File: config.mk
export PLATFORM = ihp-sg13g2
export DESIGN_NAME = times_five_call_arbiter
export DESIGN_NICKNAME = d
export VERILOG_FILES = /design/src/rtl/times_five_call_arbiter.sv
export SDC_FILE = /design/constraint.sdc
export NUM_CORES = 1
export LEC_CHECK = 0
export ABC_AREA = 1
export BUFFER_PORTS_ARGS = -buffer_cell sg13g2_buf_2
export CAP_MARGIN = 5
export CORE_MARGIN = 24
export CORE_UTILIZATION = 51
export DETAILED_ROUTE_END_ITERATION = 7
export GPL_TIMING_DRIVEN = 0
export PLACE_DENSITY = 0.87
export SLEW_MARGIN = 20
export SYNTH_ARGS = -nofsm -noshare
export SYNTH_HDL_FRONTEND = slang
export SYNTH_SLANG_ARGS = --single-unit
File: constraint.sdc
create_clock -name clk -period 2.8 [get_ports clk]
set_input_delay 0.56 -clock clk [delete_from_list [all_inputs] [get_ports clk]]
set_output_delay 0.56 -clock clk [all_outputs]
set_load 0.02 [all_outputs]
File: src/rtl/times_five_call_arbiter.sv
// times_five_call_arbiter: round-robin arbiter sharing one exported-function call port among NUM_REQ requesters
// Optional feature macro: ARB_STATS_EN (adds grant_count_out, per-requester saturating issue counters)
// Ports:
//   clk, rst                 clock, asynchronous active-high reset
//   rst_and_startup_done_in  callee ready for calls; gates new issue only
//   req_valid_in/req_data_in per-requester call request and argument
//   req_rdy_out              per-requester call accepted this cycle
//   resp_valid_out           one-hot result valid toward the issuing requester
//   resp_data_out            shared result bus
//   resp_ready_in            per-requester result accept
//   fn_valid_out/fn_x_out    call toward the callee; fn_rdy_in is its accept
//   fn_rden_out              pops the callee's show-ahead result FIFO
//   fn_empty_in/fn_result_in callee result FIFO status and head
//   outstanding_out          calls issued whose result has not yet been popped
//   err_out                  sticky: callee produced a result nobody asked for
//   grant_count_out          (ARB_STATS_EN only) 32-bit issue counter per requester
module times_five_call_arbiter #(
    parameter int NUM_REQ         = 4,
    parameter int DATA_WIDTH      = 32,
    parameter int RESULT_WIDTH    = 32,
    parameter int MAX_OUTSTANDING = 16,
    localparam int IDW = $clog2(NUM_REQ),
    localparam int CW  = $clog2(MAX_OUTSTANDING + 1)
) (
    input  logic                          clk,
    input  logic                          rst,
    input  logic                          rst_and_startup_done_in,
    input  logic [NUM_REQ-1:0]            req_valid_in,
    input  logic [NUM_REQ*DATA_WIDTH-1:0] req_data_in,
    output logic [NUM_REQ-1:0]            req_rdy_out,
    output logic [NUM_REQ-1:0]            resp_valid_out,
    output logic [RESULT_WIDTH-1:0]       resp_data_out,
    input  logic [NUM_REQ-1:0]            resp_ready_in,
    output logic                          fn_valid_out,
    output logic [DATA_WIDTH-1:0]         fn_x_out,
    input  logic                          fn_rdy_in,
    output logic                          fn_rden_out,
    input  logic                          fn_empty_in,
    input  logic [RESULT_WIDTH-1:0]       fn_result_in,
    output logic [CW-1:0]                 outstanding_out,
    output logic                          err_out
`ifdef ARB_STATS_EN
    ,
    output logic [NUM_REQ*32-1:0]         grant_count_out
`endif
);
    localparam int AW = $clog2(MAX_OUTSTANDING);

    logic [IDW-1:0]          r_ptr;
    logic [IDW-1:0]          r_tag [MAX_OUTSTANDING];
    logic [AW-1:0]           r_wp;
    logic [AW-1:0]           r_rp;
    logic [CW-1:0]           r_cnt;
    logic                    r_hv;
    logic [IDW-1:0]          r_hid;
    logic [RESULT_WIDTH-1:0] r_hd;
    logic                    r_err;
    logic [IDW-1:0]          w_g;
    logic                    w_full;
    logic                    w_empty;
    logic                    w_issue;
    logic                    w_pop;
    logic                    w_ack;

    // Scan downward so the last hit is the nearest valid requester at or after r_ptr.
    always_comb begin
        w_g = r_ptr;
        for (int k = NUM_REQ - 1; k >= 0; k--)
            if (req_valid_in[(int'(r_ptr) + k) % NUM_REQ]) w_g = IDW'((int'(r_ptr) + k) % NUM_REQ);
    end

    assign w_full          = r_cnt == CW'(MAX_OUTSTANDING);
    assign w_empty         = r_cnt == '0;
    // Gating with rst keeps the call port quiet while reset is held.
    assign fn_valid_out    = |req_valid_in & !w_full & rst_and_startup_done_in & !rst;
    assign w_issue         = fn_valid_out & fn_rdy_in;
    assign fn_x_out        = req_data_in[w_g*DATA_WIDTH +: DATA_WIDTH];
    assign req_rdy_out     = w_issue ? NUM_REQ'(1) << w_g : '0;
    assign w_ack           = r_hv & resp_ready_in[r_hid];
    // Pop when the hold register is free or being emptied this same cycle.
    assign w_pop           = !fn_empty_in & !w_empty & (!r_hv | resp_ready_in[r_hid]);
    assign fn_rden_out     = w_pop;
    assign resp_valid_out  = r_hv ? NUM_REQ'(1) << r_hid : '0;
    assign resp_data_out   = r_hd;
    assign outstanding_out = r_cnt;
    assign err_out         = r_err;

    always_ff @(posedge clk) begin
        if (w_issue) r_tag[r_wp] <= w_g;
    end

    always_ff @(posedge clk or posedge rst) begin
        if (rst) begin
            r_ptr <= '0;
            r_wp  <= '0;
            r_rp  <= '0;
            r_cnt <= '0;
            r_hv  <= 1'b0;
            r_hid <= '0;
            r_hd  <= '0;
            r_err <= 1'b0;
        end else begin
            if (w_issue) begin
                r_ptr <= (int'(w_g) + 1 == NUM_REQ) ? '0 : w_g + 1'b1;
                r_wp  <= r_wp + 1'b1;
            end
            if (w_pop) begin
                r_rp  <= r_rp + 1'b1;
                r_hd  <= fn_result_in;
                r_hid <= r_tag[r_rp];
                r_hv  <= 1'b1;
            end else if (w_ack) begin
                r_hv  <= 1'b0;
            end
            r_cnt <= r_cnt + CW'(w_issue) - CW'(w_pop);
            if (!fn_empty_in & w_empty) r_err <= 1'b1;
        end
    end

`ifdef ARB_STATS_EN
    for (genvar i = 0; i < NUM_REQ; i++) begin : g_stat
        logic [31:0] r_gc;
        always_ff @(posedge clk or posedge rst) begin
            if (rst) r_gc <= '0;
            else if (w_issue && w_g == IDW'(i) && r_gc != '1) r_gc <= r_gc + 1'b1;
        end
        assign grant_count_out[i*32 +: 32] = r_gc;
    end
`endif
endmodule

After elaboration in Yosys (flattened, before gate mapping)
Memory sizes are Yosys's and may differ from the RTL's. A register that Yosys moved wholly into a read port is not among the register bits.
Cells that the tools add are included.
W data, S select, Z words.
{ "word_totals": {"wordCells": 74, "out_inout_bits": 80, "ff_bits": 49, "ramBits": 32, "input_bits": 173, "n_memories": 1} }
{ "mem_list": {"columns": ["name", "depth", "width", "read_ports", "rd_clocked_by_memory_dff", "wr", "line_no", "text"], "rows": [
  ["r_tag", 16, 2, 1, 1, 1, "50", "logic [IDW-1:0] r_tag [MAX_OUTSTANDING];"]
]} }
{ "op_classes": {"order_cmp": 5, "n_eq_ne": 2, "shifts": 3, "n_bitwise": 12, "addsub": 9, "reduce_logical": 11, "n_mux": 24} }
{ "op_table": {"columns": ["operator", "count"], "rows": [
  ["$shiftx A128 B8 Y32", 1],
  ["$lt A3 B4 Y1 const B", 3],
  ["$mux W1", 12],
  ["$bmux W1 S2", 5],
  ["$mux W2", 5],
  ["$add A4 B1 Y4 const B", 2],
  ["$and A1 B1 Y1", 8],
  ["$mux W4", 2],
  ["$shl A1 B2 Y4 const A", 2],
  ["$lt A2 B3 Y1 const B", 2],
  ["$reduce_or A2 Y1", 3],
  ["$add A5 B1 Y5", 1],
  ["$eq A5 B5 Y1 const B", 1],
  ["$logic_not A1 Y1", 5],
  ["$logic_not A5 Y1", 1],
  ["$sub A5 B1 Y5", 1],
  ["$add A2 B1 Y2 const B", 2],
  ["$add A2 B2 Y2 const B", 2],
  ["$reduce_or A4 Y1", 1],
  ["$add A2 B1 Y3 const B", 1],
  ["$and A1 B1 Y1 const A", 3],
  ["$eq A3 B3 Y1 const B", 1],
  ["$reduce_bool A2 Y1", 1],
  ["$or A1 B1 Y1", 1]
]} }

Longest topological paths before layout
Gate-level depths: netlist (run 1).
{ "logic_depth": {"depth_word": 13, "mapped_depth": 16, "ltp_nobuf": 13} }

Worst setup path after synthesis (run 1)
OpenSTA, ideal clock, no wires.
{ "synth_path": {"path_kind": "input port to output port", "start": "in rst", "end": "out req_rdy_out[2]", "cell_stages": 7, "arrival_ps": 2157, "setup_slack_ps": 83, "path_buffers": 1, "t_required_ps": 2240, "cell_sequence": "inv_1 > nand2_1 > a21oi_1 > nand3_1 > buf_2 > nor2_1 > nor2b_1"} }
{ "synth_between": {"elab_chain_cells": 4} }
{ "synth_lines": {"columns": ["item", "line_no", "text"], "rows": [
  ["start, declared", "26", "input logic rst,"],
  ["$logic_not A1 Y1 (no line)", null, null],
  ["$and A1 B1 Y1", "75", "assign fn_valid_out = |req_valid_in & !w_full & rst_and_startup_done_in & !rst;"],
  ["$and A1 B1 Y1", "76", "assign w_issue = fn_valid_out & fn_rdy_in;"],
  ["$mux W4", "78", "assign req_rdy_out = w_issue ? NUM_REQ'(1) << w_g : '0;"],
  ["end, declared", "30", "output logic [NUM_REQ-1:0] req_rdy_out,"]
]} }
No other way between the ends.

Worst setup path after layout (run 1)
Ends and elaborated chain as after synthesis.

==> results of run 1 <==
==> tightest hold or removal path, cell delays in order, from the launching register on <==
cell and delay (ns):
dfrbpq_1 0.17, nor2_1 0.06, a21oi_1 0.03
==> per-stage QoR <==
| stage | hold slack, ns | utilization [%] | cell area [sq um] | setup slack (ns) | cells |
|---|---|---|---|---|---|
| 3_5_place_dp | 0.295 | 66.9 | 12600 | 0.0329 | 1031 |
| 5_1_grt | 0.317 | 71.9 | 13600 | 0.000403 | 1069 |
| 3_3_place_gp | 0.268 | 65.4 | 12400 | -0.407 | 993 |
| 2_1_floorplan | 0.279 | - | 10100 | 0.0831 | 741 |
| 4_1_cts | 0.304 | 71.3 | 13500 | 0.0226 | 1061 |
| 6_report | 0.303 | 71.9 | 13600 | 0.147 | 1069 |
==> final timing paths <==
path / to / from / slack [ns] / cells after the start
max: req_rdy_out[2] / rst / 0.15 / 13
min: r_tag[10][1] / r_tag[10][1] / 0.30 / 2
max reg2reg: resp_data_out[3] / outstanding_out[1] / 0.93 / 9
min reg2reg: r_tag[10][1] / r_tag[10][1] / 0.30 / 2
max in group asynchronous: resp_data_out[7] / rst / 1.63 / 5
min in group asynchronous: resp_data_out[5] / rst / 0.84 / 4
==> sequential cells by signal, indices dropped and copies added (netlist names) <==
signal and cells:
r_rp 4, resp_data_out 32, err_out 1, outstanding_out 5, r_wp 4, r_hid 2
r_tag 32, r_ptr 2, r_hv 1
==> Yosys cell counts, drive strengths merged <==
master and instances:
nand4 2, inv 80, nand2 75, mux2 32
buf 38, tiehi 1, and2 3, a22oi 4
o21ai 17, a21oi 52, dfrbpq 83, nand3 94
nor2 99, nor3 6, nand2b 42, nor2b 71
xor2 2, xnor2 9
==> metal layers <==
metal	wire length (um)	up-vias	GRT usage (%)	share of wire [%]
Metal1	-	3014	-	-
Metal2	16900	2787	32.2	54
Metal3	12700	244	16.7	41
Metal4	1690	5	0.248	5.4
Metal5	36	-	0	0.12
==> timing repair <==
item | in CTS | in global routing
resized for setup | 5 | 16
endpoints found under the hold margin | 0 | 0
pin swaps | 0 | 3
setup buffers | 0 | 8
endpoints found under the setup margin | 24 | 33
==> cell families after synthesis <==
group | synth area share [%]
and+or+nand+nor | 35.5
buffers and inverters | 8.81
DFF | 41.3
AOI/OAI and AO/OA | 6.80
muxes | 5.90
xor gates and xnor gates | 1.62
other | 0.0737
==> final cells by class <==
| class | instances | area share, % |
|---|---|---|
| multi-input cells | 508 | 36.1 |
| flip-flops and latches | 83 | 30.0 |
| repair buffers | 298 | 19.8 |
| clock buffers | 17 | 5.52 |
| inverters | 80 | 3.23 |
| plain buffers | 38 | 3.15 |
| tie cells | 32 | 1.71 |
| clock inverters | 13 | 0.521 |
==> results.txt, run 1 <==
run status = finished, violations left
failing checks = max-fanout violations
DR pass1 iterations = 5
Mapped Cells = 710
nets = 1231
max-fanout violation count = 1
Critical Path RT = 2.24 ns
DRT antenna net count = 0
Antenna diodes = 0
wire per inst = 29.3 um
WP data arrival = 2.09 ns
Fmax = 0.377 GHz
# setup viols final = 0
Slew HR = 86.5%
register area share after synthesis = 41.3%
core area = 0.0189 sq mm
Bufs and invs on worst path = 8
synth top area cells = dfrbpq_1 41%, nand3_1 8.7%, mux2_1 5.9%
final wirelength = 31.3 mm
family with the most delay on the worst path = buffers and inverters
routed vias/inst = 5.66
post-synthesis cell type count = 25
Ports = 253
Yosys reg bits = 83
Hold Fails Final Rpt = 0
worst hold path type = reg2reg
I/O Buffers = 252
max_cap viols = 0
initial antenna violation count = 0
GRT overflow = 0
Clock Pin Slew Worst Setup and Hold Paths = 0.03 ns
clock sinks = 83
Hold Buf Count CTS = 0
cell area after synthesis = 0.00984 sq mm
# DRC = 0
share of layout cells above drive strength 1 = 35.3%
CP endpoint kind = output pin
slowest stage cell, crit path = buf_2
top cell type by total area after synthesis = dfrbpq_1
unrepaired setup endpoints after global routing = false
CTS root buf = buf_8
Crit path top cell by count = buf_2
Initial Util = 52.1%
Slew Limit Fails = 0
post-synth top area share = 41.3%
largest net degree at the start of global routing = 17
slowest cell delay on critical path = 0.20 ns
most frequent cells in the layout = 272 x buf_2, 94 x nand3_1, 91 x inv_1
hpwl dp = 25.2 mm
commonest non-fill, non-tap cell in the layout = buf_2
crit path time final = 2.65 ns
Tapcell Cnt = 0
clock buffer depth = 2
TNS Setup = 0 ns
DIE WIDTH = 187 um
Startpoint Class = input pin
critical path type = in2out
fill count = 865
skew final = 0.00711 ns
initial drt markers = 465
measured slew at the worst slew-check pin = 0.339 ns
GP Congestion = 0.624
Tot GR Track Use = 11.8%
fin crit share = 94.7%
syn_area_per_cell = 13.9 sq um
cell breakdown of the critical path = buf_2 > inv_1 > buf_1 > buf_2 > nand2_1 > a21oi_1 > nand3_1 > buf_4 > buf_2 > buf_1 > nor2_1 > nor2b_1 > buf_2
Die ar. = 0.0349 sq mm
CP Max Fanout = 8
Die H = 187 um
Vias = 6050
worst skew pair latency = 0.30 ns
num rows = 36
first-pass GRT wire length = 45.1 mm
area occupied by multi-input gates = 0.00491 sq mm
register area = 0.00407 sq mm
CTS H-tree lvls = 4
Layout area overhead = 37.9%
TritonCTS clock tree = done
Num CTS Buffers = 17
vias in the first global route = 5821
Yosys warnings = 1
Power of run 1 is left out: the tool's default activity adds up to more than one toggle a clock period on the data nets, which glitch-free logic cannot reach.
==> run 2, diff against run 1 <==
--- a/config.mk
+++ b/config.mk
@@ -6,13 +6,13 @@
 export NUM_CORES = 1
 export LEC_CHECK = 0
 export ABC_AREA = 1
-export BUFFER_PORTS_ARGS = -buffer_cell sg13g2_buf_2
 export CAP_MARGIN = 5
 export CORE_MARGIN = 24
-export CORE_UTILIZATION = 51
+export CORE_UTILIZATION = 58
 export DETAILED_ROUTE_END_ITERATION = 7
+export DONT_BUFFER_PORTS = 1
 export GPL_TIMING_DRIVEN = 0
-export PLACE_DENSITY = 0.87
+export PLACE_DENSITY = 0.83
 export SLEW_MARGIN = 20
 export SYNTH_ARGS = -nofsm -noshare
 export SYNTH_HDL_FRONTEND = slang
==> constraint.sdc (replaced) <==
create_clock -name clk -period 2.4 [get_ports clk]
set_input_delay 0.48 -clock clk [delete_from_list [all_inputs] [get_ports clk]]
set_output_delay 0.48 -clock clk [all_outputs]
set_load 0.02 [all_outputs]
==> run 2 against run 1 <==
  * The flow still finishes with violations (max-fanout violations)
  * Utilization down 0.41 points
  * Critical path depth grew 3
  * Non-clock buffer count fell by 233
  * Flip-flop and latch count is the same
  * Sequential share of layout area grew 5.1 points
  * First-iteration DRC count rose by 0.43%
  * Final area down 15%
  * Worst setup slack worse by 0.12 ns
  * Register-to-register slack worse by 0.39 ns
  * Cell count shrank 22%
  * Worst hold slack got worse by 0.058 ns
  * Largest cell class unchanged
  * Highest routed layer unchanged
==> results.txt, run 2 (synthesis results as in run 1) <==
num rows = 33 (was 36)
CP endpoint kind = output pin (unchanged)
hpwl dp = 21.7 mm (was 25.2 mm)
worst skew pair latency = 0.33 ns (was 0.30 ns)
most frequent cells in the layout = 94 x nand3_1, 90 x inv_1, 81 x dfrbpq_1 (was 272 x buf_2, 94 x nand3_1, 91 x inv_1)
Crit path top cell by count = nand2_2 (was buf_2)
CTS root buf = buf_4 (was buf_8)
family with the most delay on the worst path = simple AND/OR/NAND/NOR gates (was buffers and inverters)
worst hold path type = in2reg (was reg2reg)
Hold Fails Final Rpt = 0 (unchanged)
Startpoint Class = flop (was input pin)
post-layout util = 71.5% (was 71.9%)
max_cap viols = 0 (unchanged)
GRT overflow = 0 (unchanged)
cell breakdown of the critical path = buf_1 > xnor2_1 > inv_2 > nand2_2 > nor2b_1 > o21ai_1 > nand2_1 > nand2_2 > buf_8 > nand2_2 > nand2_2 > buf_8 > buf_16 > nor2b_2 > nor2_2 > nand2_2 (was buf_2 > inv_1 > buf_1 > buf_2 > nand2_1 > a21oi_1 > nand3_1 > buf_4 > buf_2 > buf_1 > nor2_1 > nor2b_1 > buf_2)
Bufs and invs on worst path = 5 (was 8)
wire per inst = 32.4 um (was 29.3 um)
Die ar. = 0.0318 sq mm (was 0.0349 sq mm)
commonest non-fill, non-tap cell in the layout = nand3_1 (was buf_2)
TritonCTS clock tree = done (unchanged)
clock buffer depth = 2 (unchanged)
# setup viols final = 0 (unchanged)
# DRC = 0 (unchanged)
initial drt markers = 467 (was 465)
Ports = 253 (unchanged)
critical path type = reg2out (was in2out)
DIE WIDTH = 178 um (was 187 um)
run status = finished, violations left (unchanged)
Vias = 5271 (was 6050)
CP Max Fanout = 8 (unchanged)
Num CTS Buffers = 17 (unchanged)
Initial Util = 60.7% (was 52.1%)
crit path time final = 2.38 ns
Clock Pin Slew Worst Setup and Hold Paths = 0.03 ns (about the same)
largest net degree at the start of global routing = 17 (unchanged)
WP data arrival = 1.90 ns (was 2.09 ns)
vias in the first global route = 5009 (was 5821)
clock sinks = 83 (unchanged)
Antenna diodes = 0 (unchanged)
routed vias/inst = 6.31 (was 5.66)
DR pass1 iterations = 5 (unchanged)
Slew Limit Fails = 0 (unchanged)
fill count = 707 (was 865)
Tot GR Track Use = 10.8% (was 11.8%)
Critical Path RT = 1.92 ns (was 2.24 ns)
TNS Setup = 0 ns (unchanged)
final wirelength = 27.1 mm (was 31.3 mm)
failing checks = max-fanout violations (unchanged)
core area = 0.0162 sq mm (was 0.0189 sq mm)
Slew HR = 86.1% (was 86.5%)
GP Congestion = 0.632 (was 0.624)
max-fanout violation count = 1 (unchanged)
nets = 998 (was 1231)
first-pass GRT wire length = 38.0 mm (was 45.1 mm)
share of layout cells above drive strength 1 = 22.4% (was 35.3%)
slowest stage cell, crit path = dfrbpq_2 (was buf_2)
slowest cell delay on critical path = 0.20 ns (about the same)
measured slew at the worst slew-check pin = 0.349 ns (was 0.339 ns)
skew final = 0.00420 ns (was 0.00711 ns)
Layout area overhead = 17.9% (was 37.9%)
Fmax = 0.421 GHz
fin crit share = 99.0%
DRT antenna net count = 0 (unchanged)
Tapcell Cnt = 0 (unchanged)
I/O Buffers = 0 (was 252)
Die H = 178 um (was 187 um)
CTS H-tree lvls = 4 (unchanged)
unrepaired setup endpoints after global routing = true (was false)
initial antenna violation count = 0 (unchanged)
[run 2: cell types whose count changed in the layout (fill, tap and decap cells not counted), sizes merged]
cell,delta
buf,-233
[run 2: what timing repair did]
action	CTS	global route
setup buffers	8	22
pin swaps	4	15
setup endpoints to repair	37	36
hold buffers	0	0
resized for setup	64	49
[run 2: final timing paths]
| path | start | end | slack, ns | cells past startpoint |
|---|---|---|---|---|
| min in group asynchronous | rst | r_wp[2] | 0.39 | 1 |
| worst max register to register | outstanding_out[2] | outstanding_out[4] | 0.54 | 14 |
| worst max-delay path | r_ptr[0] | fn_x_out[16] | 0.02 | 16 |
| worst min register to register | r_tag[8][1] | r_tag[8][1] | 0.31 | 2 |
| worst min-delay path | fn_empty_in | err_out | 0.24 | 1 |
| max in group asynchronous | rst | resp_data_out[18] | 1.34 | 4 |
[run 2: cell type report]
class / count / area, sq um / area share [%]
Buffer: 37 / 464 / 4.00
Clock buffer: 17 / 392 / 3.38
Clock inverter: 13 / 70.8 / 0.610
Inverter: 80 / 441 / 3.80
Multi-Input combinational cell: 508 / 5090 / 43.9
Sequential cell: 83 / 4070 / 35.1
Tie cell: 32 / 232 / 2.00
Timing Repair Buffer: 66 / 840 / 7.24
[run 2: through the flow]
stage / std cells / cell area, sq um / setup WS (ns) / hold slack, ns
2_1_floorplan: 741 / 10100 / 0.260 / 0.279
3_3_place_gp: 741 / 10100 / -0.0588 / 0.290
3_5_place_dp: 778 / 10300 / -0.327 / 0.293
4_1_cts: 815 / 11100 / 0.00277 / 0.235
5_1_grt: 836 / 11600 / -0.147 / 0.217
6_report: 836 / 11600 / 0.0238 / 0.245
[run 2: per-layer routing]
| layer | GRT usage [%] | vias up | routed length, um |
|---|---|---|---|
| Metal2 | 27.7 | 2446 | 13600 |
| Metal3 | 16.4 | 288 | 11700 |
| Metal5 | 0 | - | 1 |
| Metal4 | 0.442 | 2 | 1780 |
| Metal1 | - | 2535 | - |
Power of run 2 is left out for the same reason.
